===== config.mk =====
export PLATFORM = asap7
export DESIGN_NAME = shift_sequencer
export DESIGN_NICKNAME = d
export VERILOG_FILES = /design/src/rtl/shift_pkg.sv /design/src/rtl/shift_step.sv /design/src/rtl/shift_sequencer.sv
export SDC_FILE = /design/constraint.sdc
export NUM_CORES = 1
export LEC_CHECK = 0
export BUFFER_PORTS_ARGS = -buffer_cell BUFx2_ASAP7_75t_R
export CELL_PAD_IN_SITES_DETAIL_PLACEMENT = 1
export CELL_PAD_IN_SITES_GLOBAL_PLACEMENT = 1
export CORE_MARGIN = 1
export CORE_UTILIZATION = 40
export CORNER = WC
export CTS_CLUSTER_DIAMETER = 15
export DETAILED_ROUTE_END_ITERATION = 12
export PLACE_DENSITY = 0.86
export SYNTH_ARGS = -nofsm -noshare
export SYNTH_HDL_FRONTEND = slang
export SYNTH_SLANG_ARGS = --single-unit

===== constraint.sdc =====
# times in ps, capacitances in fF
create_clock -name clk -period 620 [get_ports clk]
set_clock_uncertainty 10 [all_clocks]
set_input_delay 93 -clock clk [delete_from_list [all_inputs] [get_ports clk]]
set_output_delay 93 -clock clk [all_outputs]
set_load 10 [all_outputs]

===== src/rtl/shift_pkg.sv =====
// shift_pkg
// Shared definitions for the shift sequencer. It holds the six shift ALUop
// encodings, the controller state enum, and the decode helpers that classify
// an ALUop and turn the requested amount into an effective shift count.
package shift_pkg;

    localparam logic [4:0] OP_SLL  = 5'b10001;
    localparam logic [4:0] OP_SRL  = 5'b10010;
    localparam logic [4:0] OP_SLLV = 5'b10011;
    localparam logic [4:0] OP_SRLV = 5'b10100;
    localparam logic [4:0] OP_SRA  = 5'b10101;
    localparam logic [4:0] OP_SRAV = 5'b10110;

    typedef enum logic [1:0] {
        ST_IDLE = 2'd0,
        ST_RUN  = 2'd1,
        ST_DONE = 2'd2
    } state_t;

    function automatic logic is_shift_op(input logic [4:0] op);
        logic hit;
        hit = 1'b0;
        case (op)
            OP_SLL, OP_SRL, OP_SLLV, OP_SRLV, OP_SRA, OP_SRAV: hit = 1'b1;
            default: hit = 1'b0;
        endcase
        return hit;
    endfunction

    // Variable ops take the amount from a register, immediate ops from the
    // shamt field of the instruction.
    function automatic logic is_variable(input logic [4:0] op);
        return (op == OP_SLLV) || (op == OP_SRLV) || (op == OP_SRAV);
    endfunction

    function automatic logic is_arith(input logic [4:0] op);
        return (op == OP_SRA) || (op == OP_SRAV);
    endfunction

    function automatic logic is_left(input logic [4:0] op);
        return (op == OP_SLL) || (op == OP_SLLV);
    endfunction

    // Register amounts saturate at 32 so that huge shifts still clear (or
    // sign-fill) the whole word rather than wrapping modulo 32.
    function automatic logic [5:0] effective_amt(input logic [4:0] op,
                                                 input logic [31:0] amt);
        logic [5:0] eff;
        eff = 6'd0;
        if (!is_shift_op(op)) begin
            eff = 6'd0;
        end else if (is_variable(op)) begin
            eff = (amt > 32'd31) ? 6'd32 : amt[5:0];
        end else begin
            eff = {1'b0, amt[10:6]};
        end
        return eff;
    endfunction

endpackage


===== src/rtl/shift_step.sv =====
// shift_step
// Combinational single-step shifter. Shifts a 32-bit value by 0..STEP_MAX
// positions in one direction, filling vacated bits with zero (left) or with
// the supplied fill bit (right).
// Ports:
//   value  - operand
//   amt    - step amount, $clog2(STEP_MAX)+1 bits; 0 passes value through
//   left   - 1 = shift left, 0 = shift right
//   fill   - bit shifted in from the top on right shifts
//   result - shifted value
module shift_step #(
    parameter int STEP_MAX = 8
) (
    input  logic [31:0]                  value,
    input  logic [$clog2(STEP_MAX):0]    amt,
    input  logic                         left,
    input  logic                         fill,
    output logic [31:0]                  result
);

    logic [31:0] fill_mask;

    // The fill mask marks the top amt bit positions; a full 32-bit step
    // yields an all-ones mask so arithmetic shifts by 32 replicate the sign.
    always_comb begin
        fill_mask = fill ? ~(32'hFFFF_FFFF >> amt) : 32'h0000_0000;
        result    = left ? (value << amt) : ((value >> amt) | fill_mask);
    end

endmodule


===== src/rtl/shift_sequencer.sv =====
// shift_sequencer
// Multi-cycle shift controller. Accepts one request over valid/ready, decodes
// the shift ALUop and amount, then shifts at most STEP_MAX positions per cycle
// and holds the result until the consumer takes it.
// Ports:
//   clk, rst_n            - clock, asynchronous active-low reset
//   flush                 - synchronous abort back to IDLE
//   req_valid/req_ready   - request handshake (ready only in IDLE)
//   req_op, req_data, req_amt - ALUop, operand, amount source
//   res_valid/res_ready   - result handshake
//   res_data, res_err     - shifted value, invalid-op flag
//   busy                  - controller not in IDLE
module shift_sequencer
    import shift_pkg::*;
#(
    parameter int STEP_MAX = 8
) (
    input  logic        clk,
    input  logic        rst_n,
    input  logic        flush,
    input  logic        req_valid,
    output logic        req_ready,
    input  logic [4:0]  req_op,
    input  logic [31:0] req_data,
    input  logic [31:0] req_amt,
    output logic        res_valid,
    input  logic        res_ready,
    output logic [31:0] res_data,
    output logic        res_err,
    output logic        busy
);

    localparam int SW = $clog2(STEP_MAX) + 1;

    state_t        state_q, state_d;
    logic [31:0]   acc_q;
    logic [5:0]    rem_q;
    logic          left_q;
    logic          fill_q;
    logic          err_q;

    logic          accept;
    logic [SW-1:0] step;
    logic [5:0]    rem_after;
    logic [31:0]   step_out;

    assign accept = req_valid && (state_q == ST_IDLE) && !flush;

    // Each RUN cycle consumes min(rem, STEP_MAX) positions; rem == 0 yields a
    // zero step so an empty shift still spends one RUN cycle.
    always_comb begin
        step      = (rem_q < 6'(STEP_MAX)) ? rem_q[SW-1:0] : SW'(STEP_MAX);
        rem_after = rem_q - 6'(step);
    end

    shift_step #(
        .STEP_MAX (STEP_MAX)
    ) u_step (
        .value  (acc_q),
        .amt    (step),
        .left   (left_q),
        .fill   (fill_q),
        .result (step_out)
    );

    always_ff @(posedge clk or negedge rst_n) begin
        if (!rst_n) begin
            state_q <= ST_IDLE;
        end else begin
            state_q <= state_d;
        end
    end

    // flush overrides every other transition.
    always_comb begin
        state_d = state_q;
        case (state_q)
            ST_IDLE: if (accept) state_d = ST_RUN;
            ST_RUN:  if (rem_after == 6'd0) state_d = ST_DONE;
            ST_DONE: if (res_ready) state_d = ST_IDLE;
            default: state_d = ST_IDLE;
        endcase
        if (flush) begin
            state_d = ST_IDLE;
        end
    end

    // The fill bit is captured once at accept so every right-shift step of
    // SRA/SRAV uses the original sign, not the partially shifted acc[31].
    always_ff @(posedge clk or negedge rst_n) begin
        if (!rst_n) begin
            acc_q  <= 32'h0;
            rem_q  <= 6'd0;
            left_q <= 1'b0;
            fill_q <= 1'b0;
            err_q  <= 1'b0;
        end else if (flush) begin
            rem_q <= 6'd0;
        end else if (accept) begin
            acc_q  <= req_data;
            rem_q  <= effective_amt(req_op, req_amt);
            left_q <= is_left(req_op);
            fill_q <= is_arith(req_op) && req_data[31];
            err_q  <= !is_shift_op(req_op);
        end else if (state_q == ST_RUN) begin
            acc_q <= step_out;
            rem_q <= rem_after;
        end
    end

    assign req_ready = (state_q == ST_IDLE);
    assign busy      = (state_q != ST_IDLE);
    assign res_valid = (state_q == ST_DONE);
    assign res_data  = acc_q;
    assign res_err   = err_q;

endmodule


==> results.tsv, run 1 <==
stage	metric	value	unit
finish	nets@finish	895	
logic_synthesis	Unique masters post-synth	40	
power_and_ir_drop	P per Cell Area	5800	nW/µm²
worst_setup_path	most frequent cell on the critical path	AO21x1	
route	DRT iter0 DRCs	300	
place	Final Wtd Congestion	0.630	
cts	post-CTS setup buffers	0	
die	DIE WIDTH	16.2	µm
worst_setup_path	crit path launch type	flip-flop	
worst_setup_path	slowest CP cell	DFFASRHQNx1	
worst_setup_path	CP Cell Sequence	AND3x4 -> AND2x4 -> BUFx2 -> AO32x1 -> OR2x2 -> AO21x1 -> AO21x1 -> AOI22x1	
place	Post-DP HPWL	2120	µm
cts	Num Clock Sinks	43	
finish	multi-input logic area	56.2	µm²
outcome	status	finished clean	
logic_synthesis	Post-Synthesis Cells	696	
route	M4 wire len	437	µm
logic_synthesis	Seq/Total Area, Yosys	20.3	%
route	Initial DRT Pass Iterations	4	
die	die area	262	µm²
sta	fin. max-slew vios	0	
route	DR WL/cell	3.02	µm
power_and_ir_drop	Leak	1020	nW
min_path	HP Class	in2reg	
cts	worst skew pair latency	89	ps
worst_setup_path	WP data required	667	ps
route	Post-Route WL	2800	µm
sta	number of setup violations in the final report	0	
finish	Final Instance Area	91.9	µm²
place	Setup Slack @ Placement	64.7	ps
cts	clk buf depth	2	
die	# rows	52	
global_route	residual overflow from global routing	0	
sta	RSZ-0062 raised after global routing	no	
worst_setup_path	slowest stage delay, CP	107	ps
cts	CTS root buf	BUFx4	
cts	Worst-path clk slew	43	ps
route	vias	8280	
finish	Filler cells	1475	
cts	CTS tree	done	
cts	CTS Buf Count	5	
logic_synthesis	Mean Syn Cell Area	0.115	µm²
route	number of routed nets with antenna violations	0	
cts	H-Tree Depth	2	
worst_setup_path	WP data arrival	615	ps
sta	final hold vios	0	
worst_setup_path	CP max FO	48	
die	Core ar.	199	µm²
route	DRC Markers	0	
finish	Layout area overhead	14.3	%
route	Via density	8.94	
sta	fin worst setup slack	51.2	ps
die	die height	16.2	µm
die	initial cell density of the core	40.5	%
die	Top Ports	110	
route	M2 Wirelength	926	µm
worst_setup_path	Crit Path Class	reg2reg	
place	Port Buffers	109	
logic_synthesis	Syn. warnings	1	
finish	final design utilization	46.3	%
sta	Final Critical Period	569	ps
sta	Max Fclk	1760	MHz
power_and_ir_drop	maximum VDD drop	0.00186	V
cts	CTS Hold Bufs	0	
worst_setup_path	crit end category	flip-flop	
sta	fin crit share	91.7	%
finish	ANT cells	0	
logic_synthesis	Synth Register Bits	43	
global_route	vias in the first global route	7389	
logic_synthesis	mapped cell area	80.4	µm²
sta	Setup TNS	0	ps
global_route	pin count of the biggest net entering global routing	49	
sta	Slew @ Worst Pin	206	ps
finish	share of layout cells above drive strength 1	40.3	%
place	Placed Area	91.0	µm²
run	Max-Cap Viols	0	
route	WL M3	1360	µm
cts	CTS resizes	0	
finish	sequential standard cell area	16.3	µm²
sta	slew margin rel.	35.7	%
global_route	first-pass GRT wire length	4180	µm
global_route	total global-route track usage	12.6	%
## registers in the layout, indices dropped and copies added (netlist names)
register  flops
res_data     32
left_q        1
state_q       2
res_err       1
rem_q         6
fill_q        1
## Yosys cell counts
master	count	area, µm²
OR5x1	4	0.467
OR3x1	46	4.02
AND4x1	3	0.306
INVx1	54	2.36
AND3x1	28	2.45
AO21x1	98	8.57
AND2x4	1	0.146
AOI211x1	7	1.22
AOI21x1	22	2.57
AND3x4	1	0.204
NAND2x2	2	0.292
XOR2x2	1	0.160
BUFx4f	1	0.117
AO32x1	15	1.75
AOI22x1	14	2.04
BUFx2	61	4.45
OAI22x1	6	0.875
AO222x2	2	0.350
BUFx6f	1	0.146
NAND2x1	29	2.54
OA211x2	77	8.98
OR4x1	7	0.714
NOR3x1	1	0.160
OA222x2	1	0.175
DFFASRHQNx1	43	16.3
INVx2	2	0.117
OA22x2	12	1.75
AO221x1	22	3.21
NOR2x1	26	2.27
OAI21x1	14	1.63
AND2x2	23	2.01
BUFx12f	1	0.262
TIEHIx1	1	0.0437
OA33x2	12	1.75
NAND3x1	1	0.160
OA21x2	31	3.16
AND5x1	2	0.233
BUFx3	4	0.350
OR2x2	13	1.14
AO22x1	7	0.919
## worst max-delay path, delay by kind of cell (launching register included)
family | cells | cell delay, ps
AND/OR/NAND/NOR | 3 | 174
AO/OA/AOI/OAI | 4 | 158
flip-flops | 1 | 107
buffers and inverters | 1 | 68
## final timing paths
kind	start	to	cells past startpoint	slack, ps
worst max-delay path	rem_q[4]	res_data[15]	8	51
worst min-delay path	flush	state_q[1]	2	17
worst max register to register	rem_q[4]	res_data[15]	8	51
worst min register to register	res_data[0]	res_data[0]	1	91
max in group asynchronous	rst_n	res_data[0]	2	418
min in group asynchronous	rst_n	res_data[20]	1	20
## report_power, final
group          leakage [nW]  switching [mW]  internal [mW]
registers               107          0.0340         0.0879
logic                   899           0.214          0.152
clock network          15.3          0.0258         0.0182
total                  1020           0.274          0.258
## placed cells by master, fill, tap and decap left out, types with 26 or more instances in the layout
cell         instances
OR3x1               46
AO21x1              98
OA21x2              31
INVx1               53
TIEHIx1             43
BUFx2              131
OA211x2             77
AND3x1              28
DFFASRHQNx1         43
NOR2x1              26
NAND2x1             29
## area by class of cell
cell class / instances / share of cell area, %
clock buffer: 6 / 0.777
clock inverter: 2 / 0.190
inverter: 56 / 2.71
multi-input combinational: 528 / 61.2
sequential: 43 / 17.7
tap: 104 / 3.30
tie: 43 / 2.05
timing repair buffer: 144 / 12.0
## layer usage
metal | vias up | global-route usage [%] | part of all wire (%)
M5 | 0 | 2.58 | 2.6
M7 | - | 0 | 0
M4 | 90 | 3.74 | 16
M2 | 4506 | 29.0 | 33
M6 | 0 | 0 | 0
M1 | 2866 | - | -
M3 | 818 | 25.8 | 49
## metrics by stage
stage	std cells	total power [mW]	hold slack [ps]
floorplan	738	0.414	54.8
global placement	918	0.482	92.2
detailed placement	918	0.485	91.7
CTS	926	0.528	15.8
global route	926	0.546	13.8
finish	926	0.533	17.1
## cells by family after synthesis
kind of cell    after synthesis  share of synthesized area (%)
compound gates              340                           48.5
simple gates                187                           21.3
buf+inv                     124                           9.70
flops                        43                           20.3
xor+xnor                      1                          0.200
other cells                   1                         0.0544
Power figures use the tool's default switching activity.
==> inputs of run 2 (changes only) <==
Settings changed: CORE_UTILIZATION 40 to 32, PLACE_DENSITY 0.86 to 0.74.
==> run 2 against run 1 <==
  * Via count up 0.22%
  * Non-clock buffer count down 5
  * Count of clock-buffer cells in the layout unchanged
  * Sequential share of layout area about the same
  * Critical endpoint is now res_data[0]
==> results.tsv, run 2 (synthesis results as in run 1) <==
stage	metric	value	unit
outcome	status	finished clean	
finish	max FFs per register	32	
finish	most common cell after layout, fill and taps aside	BUFx2	
die	Top Ports	110	
sta	fin. max-slew vios	0	
finish	Filler cells	1607	
cts	H-Tree Depth	2	
power_and_ir_drop	P per Cell Area	5780	nW/µm²
worst_setup_path	Crit Path Class	reg2reg	
route	vias	8298	
worst_setup_path	cell count along the critical path	6	
die	die area	319	µm²
sta	number of setup violations in the final report	0	
global_route	residual overflow from global routing	0	
finish	share of layout cells above drive strength 1	39.9	%
worst_setup_path	slowest CP cell	DFFASRHQNx1	
sta	slew margin rel.	29.5	%
sta	Setup TNS	0	ps
route	DRC Markers	0	
route	DR WL/cell	3.12	µm
worst_setup_path	crit path launch type	flip-flop	
route	Post-Route WL	2910	µm
die	DIE WIDTH	17.8	µm
route	number of routed nets with antenna violations	0	
die	# rows	58	
min_path	Hold EP	state_q[1]	
worst_setup_path	WP data arrival	619	ps
global_route	vias in the first global route	7289	
cts	CTS Buf Count	5	
min_path	HP Class	in2reg	
cts	CTS tree	done	
power_and_ir_drop	Design Power	0.532	mW
cts	Num Clock Sinks	43	
sta	Slew @ Worst Pin	226	ps
worst_setup_path	Worst Reg-to-Reg Cells	6	
finish	commonest cells after routing, fill and taps aside	BUFx2 (128), AO21x1 (98), OA211x2 (77)	
worst_setup_path	CP bufs+invs	1	
worst_setup_path	slowest stage delay, CP	140	ps
route	DRT iter0 DRCs	369	
route	Initial DRT Pass Iterations	4	
worst_setup_path	Reg2Reg Launch Point	state_q[0]	
cts	CTS root buf	BUFx4	
place	Post-DP HPWL	2170	µm
place	Final Wtd Congestion	0.635	
die	Core ar.	248	µm²
die	initial cell density of the core	32.4	%
worst_setup_path	CP max FO	14	
worst_setup_path	WP data required	664	ps
worst_setup_path	crit end category	flip-flop	
sta	RSZ-0062 raised after global routing	no	
cts	Worst-path clk slew	46	ps
finish	ANT cells	0	
sta	Final Critical Period	575	ps
sta	final hold vios	0	
sta	Max Fclk	1740	MHz
worst_setup_path	flop2flop setup slack	45	ps
sta	fin crit share	92.7	%
global_route	first-pass GRT wire length	4290	µm
place	Port Buffers	109	
cts	clk buf depth	2	
power_and_ir_drop	Leak	1020	nW
worst_setup_path	r2r endpoint	res_data[0]	
run	Max-Cap Viols	0	
die	die height	17.8	µm
cts	worst skew pair latency	91	ps
route	Via density	8.89	
cts	post-CTS setup buffers	0	
finish	nets@finish	890	
global_route	pin count of the biggest net entering global routing	54	
global_route	total global-route track usage	10.6	%
worst_setup_path	CP Cell Sequence	NAND2x1 -> OR3x1 -> NAND2x1 -> BUFx2 -> AO21x1 -> AOI22x1	
worst_setup_path	most frequent cell on the critical path	NAND2x1	
cts	CTS Hold Bufs	0	
finish	Layout area overhead	14.4	%
min_path	Hold Crit Start	flush	
min_path	hold depth	2	
worst_setup_path	CP delay by family, top	simple AND/OR/NAND/NOR gates	
cts	CTS resizes	0	
power_and_ir_drop	maximum VDD drop	0.00213	V
-- run 2: final cells by class --
class | instances | area (µm²) | area share, %
Multi-Input combinational cell | 528 | 56.2 | 61.2
Sequential cell | 43 | 16.3 | 17.7
Timing Repair Buffer | 139 | 10.8 | 11.7
Tap cell | 116 | 3.38 | 3.68
Inverter | 56 | 2.49 | 2.71
Tie cell | 43 | 1.88 | 2.05
Clock buffer | 6 | 0.685 | 0.745
Clock inverter | 2 | 0.190 | 0.206
-- run 2: worst max path at each step --
| stage | slack, ps | start | to |
|---|---|---|---|
| floorplan | 2 | state_q[0] | res_data[4] |
| global placement | 62 | rem_q[4] | res_data[23] |
| detailed placement | 59 | rem_q[4] | res_data[4] |
| CTS | 52 | rem_q[4] | res_data[23] |
| global route | 25 | state_q[0] | res_data[0] |
| finish | 45 | state_q[0] | res_data[0] |
-- run 2: layer usage --
layer  GRT usage [%]  vias to the layer above  routed length (µm)
M7                 0                        -                   0
M6                 0                        0                   0
M3              21.2                      887                1390
M4              3.66                       84                 462
M5              1.72                        0                  67
M1                 -                     2856                   -
M2              25.2                     4471                 996
-- run 2: per-stage QoR --
stage,instances,util (%),area (µm²),worst slack (ps),hold WS [ps]
2_1_floorplan,738,-,82.2,2.47,54.8
3_3_place_gp,925,36.8,91.1,61.7,91.6
3_5_place_dp,925,36.8,91.1,58.7,92.7
4_1_cts,933,37.1,92.0,51.9,11.8
5_1_grt,933,37.1,92.0,25.3,11.1
6_report,933,37.1,92.0,45.3,12.4
-- run 2: report_power, final --
group          internal, mW  switching [mW]  total [mW]
Clock                0.0172          0.0263      0.0436
Combinational         0.152           0.214       0.367
Sequential           0.0879          0.0334       0.121
-- run 2: worst register-to-register path, delay by kind of cell, from the launching register on --
kind	cells	stage delay, ps
AOI/OAI and AO/OA	2	64
buffers and inverters	1	72
DFF	1	140
and+or+nand+nor	3	253
==> inputs of run 3 (changes only) <==
Settings changed: PLACE_DENSITY 0.74 to 0.73, SYNTH_HIERARCHICAL from default to 1, SYNTH_MINIMUM_KEEP_SIZE from default to 0.
==> run 3 against run 2 <==
  * The flow now finishes with violations (setup timing)
  * Core utilization grew 2.8 points
  * Worst hold slack gained 10 ps
  * Critical path depth grew 7
  * Clock power shrank 18%
  * Final cell count grew 22%
  * Fmax shrank 12%
  * Critical endpoint is now res_data[11]
  * Largest power group unchanged
==> results.tsv, run 3 <==
stage	metric	value	unit
sta	Setup TNS	-239	ps
logic_synthesis	Post-Synthesis Cells	799	
sta	Max Fclk	1540	MHz
route	Initial DRT Pass Iterations	5	
route	vias	9258	
finish	Filler cells	1885	
route	number of routed nets with antenna violations	0	
logic_synthesis	Syn. warnings	33	
power_and_ir_drop	net switching power	0.416	mW
min_path	HP Class	in2reg	
worst_setup_path	flop2flop setup slack	-31	ps
route	M4 wire len	318	µm
finish	Layout area overhead	23.2	%
global_route	total global-route track usage	10.6	%
finish	ANT cells	0	
power_and_ir_drop	Gate power share	81.0	%
sta	RSZ-0062 raised after global routing	yes	
route	Post-Route WL	3240	µm
cts	Num Clock Sinks	43	
power_and_ir_drop	maximum VDD drop	0.00150	V
cts	clk buf depth	2	
power_and_ir_drop	P per Cell Area	7100	nW/µm²
finish	max FFs per register	32	
logic_synthesis	Unique masters post-synth	41	
sta	WHS	22.9	ps
logic_synthesis	post-synthesis compound-gate area fraction	47.9	%
cts	Worst-path clk slew	38	ps
logic_synthesis	largest family of logic cells by synthesized area	compound AO/OA/AOI/OAI gates	
sta	fin crit share	105	%
logic_synthesis	top post-synthesis cells by count	AO21x1 (81), INVx1 (69), OA211x2 (69)	
route	M2 Wirelength	1190	µm
logic_synthesis	Seq/Total Area, Yosys	17.9	%
sta	Final Critical Period	651	ps
worst_setup_path	WP data required	693	ps
cts	CTS root buf	BUFx4	
logic_synthesis	simple logic cell fraction of the synthesized area	23.9	%
power_and_ir_drop	Int Pwr	0.379	mW
sta	final hold vios	0	
global_route	pin count of the biggest net entering global routing	39	
die	DIE WIDTH	18.9	µm
outcome	failing checks	setup timing	
route	DR WL/cell	2.84	µm
worst_setup_path	CP max FO	8	
die	die height	18.9	µm
cts	H-Tree Depth	2	
worst_setup_path	crit path launch type	flip-flop	
place	Final Wtd Congestion	0.627	
finish	share of layout cells above drive strength 1	46.8	%
place	Placed Area	109	µm²
logic_synthesis	Adder-Cell Fraction of Synth Area	0	%
finish	commonest cells after routing, fill and taps aside	BUFx2 (193), AO21x1 (79), OA211x2 (69)	
worst_setup_path	crit end category	flip-flop	
sta	number of setup violations in the final report	16	
run	Max-Cap Viols	0	
logic_synthesis	Synth Register Bits	43	
min_path	hold depth	3	
route	DRC Markers	0	
cts	CTS Buf Count	5	
worst_setup_path	WP data arrival	723	ps
place	Cells after DPL	1122	
logic_synthesis	top post-synthesis cells by area	DFFASRHQNx1 (18%), OA211x2 (8.8%), AO21x1 (7.8%)	
global_route	residual overflow from global routing	0	
outcome	status	complete, but fails checks	
logic_synthesis	ys async rst share	100	%
die	Core ar.	281	µm²
sta	slew margin rel.	28.0	%
logic_synthesis	Synth Flop Type	DFFASRHQNx1	
finish	Final Instance Area	112	µm²
route	WL M3	1630	µm
power_and_ir_drop	clock network fraction of total power	4.5	%
min_path	Hold Crit Start	res_ready	
logic_synthesis	post-synth top area share	17.9	%
logic_synthesis	most common cell in the synthesized netlist	AO21x1	
logic_synthesis	mapped cell area	91.1	µm²
cts	worst skew pair latency	87	ps
worst_setup_path	Reg2Reg Launch Point	rem_q[4]	
global_route	first-pass GRT wire length	4770	µm
worst_setup_path	Worst Reg-to-Reg Cells	13	
finish	nets@finish	1090	
logic_synthesis	biggest area consumer among synthesized cells	DFFASRHQNx1	
finish	final std cells w/o fill	1140	
power_and_ir_drop	Leak	1350	nW
finish	most common cell after layout, fill and taps aside	BUFx2	
logic_synthesis	XOR/XNOR Fraction of Synth Area	0.176	%
route	Via density	8.12	
logic_synthesis	Mean Syn Cell Area	0.114	µm²
sta	Slew @ Worst Pin	230	ps
worst_setup_path	Crit Path Class	reg2reg	
power_and_ir_drop	Design Power	0.797	mW
die	Top Ports	110	
cts	CTS Hold Bufs	0	
place	Post-DP HPWL	2540	µm
cts	CTS tree	done	
place	Port Buffers	109	
min_path	Hold EP	state_q[1]	
global_route	vias in the first global route	8292	
die	die area	356	µm²
die	initial cell density of the core	32.4	%
sta	fin worst setup slack	-30.9	ps
power_and_ir_drop	sw frac	52.2	%
die	# rows	62	
sta	fin. max-slew vios	0	
worst_setup_path	r2r endpoint	res_data[11]	
route	DRT iter0 DRCs	311	
power_and_ir_drop	Sequential Power Share	14.5	%
## run 3: metrics by stage
stage	utilization [%]	setup slack, ps
6_report	39.9	-30.9
5_1_grt	39.9	-40.6
4_1_cts	39.2	-18.6
3_5_place_dp	38.8	-15.2
3_3_place_gp	38.8	-11.2
2_1_floorplan	-	-47.0
## run 3: what timing repair did
action	CTS	global route
setup buffers	3	9
setup endpoints to repair	18	29
cloned	1	0
resized for setup	9	36
pin swaps	9	20
## run 3: routing by layer
layer,global-route usage [%],part of all wire (%),vias to the layer above
M1,-,-,3341
M2,24.1,37,5145
M3,22.6,50,671
M4,2.16,9.8,101
M5,2.31,3.1,0
M6,0,0,0
M7,0,0,-
## run 3: worst max path at each step
stage / slack [ps] / start / cells past startpoint / end
finish: -31 / rem_q[4] / 13 / res_data[11]
global route: -41 / rem_q[4] / 13 / res_data[11]
CTS: -19 / rem_q[3] / 13 / res_data[11]
detailed placement: -15 / rem_q[4] / 15 / res_data[11]
global placement: -11 / rem_q[4] / 14 / res_data[7]
floorplan: -47 / rem_q[3] / 15 / res_data[7]
## run 3: final cells by class
type,instances,area (µm²),area share (%)
Timing Repair Buffer,243,20.2,18.0
Sequential cell,43,16.3,14.5
Tap cell,124,3.62,3.22
Clock buffer,6,0.583,0.520
Tie cell,43,1.88,1.68
Inverter,71,3.22,2.87
Clock inverter,1,0.0729,0.0650
Multi-Input combinational cell,609,66.4,59.1
## run 3: logic make-up (layout without fill, tap and decap cells)
| family | count (synthesis) | count (layout) |
|---|---|---|
| AOI/OAI and AO/OA | 369 | 369 |
| xor gates and xnor gates | 1 | 1 |
| buffers and inverters | 146 | 321 |
| DFF | 43 | 43 |
| other | 1 | 43 |
| and+or+nand+nor | 239 | 239 |
## run 3: power groups by stage
| stage | clock network [mW] | registers (mW) | logic (mW) |
|---|---|---|---|
| final | 0.0358 | 0.115 | 0.646 |
| after global routing | 0.0382 | 0.117 | 0.666 |
| after CTS | 0.0359 | 0.115 | 0.632 |
| after detailed placement | 0 | 0.117 | 0.628 |
| after global placement | 0 | 0.116 | 0.625 |
| after floorplan | 0 | 0.113 | 0.491 |
## run 3: worst max-delay path, stage by stage, from the launching register on
cell,delay (ps)
DFFASRHQNx1,103
NAND2x1,32
OR2x2,52
NOR2x2,35
BUFx6f,45
OR2x2,41
OA211x2,58
AO21x1,39
AO21x1,42
AO221x1,47
AO21x1,36
AND2x2,31
OR3x1,44
OA21x2,28
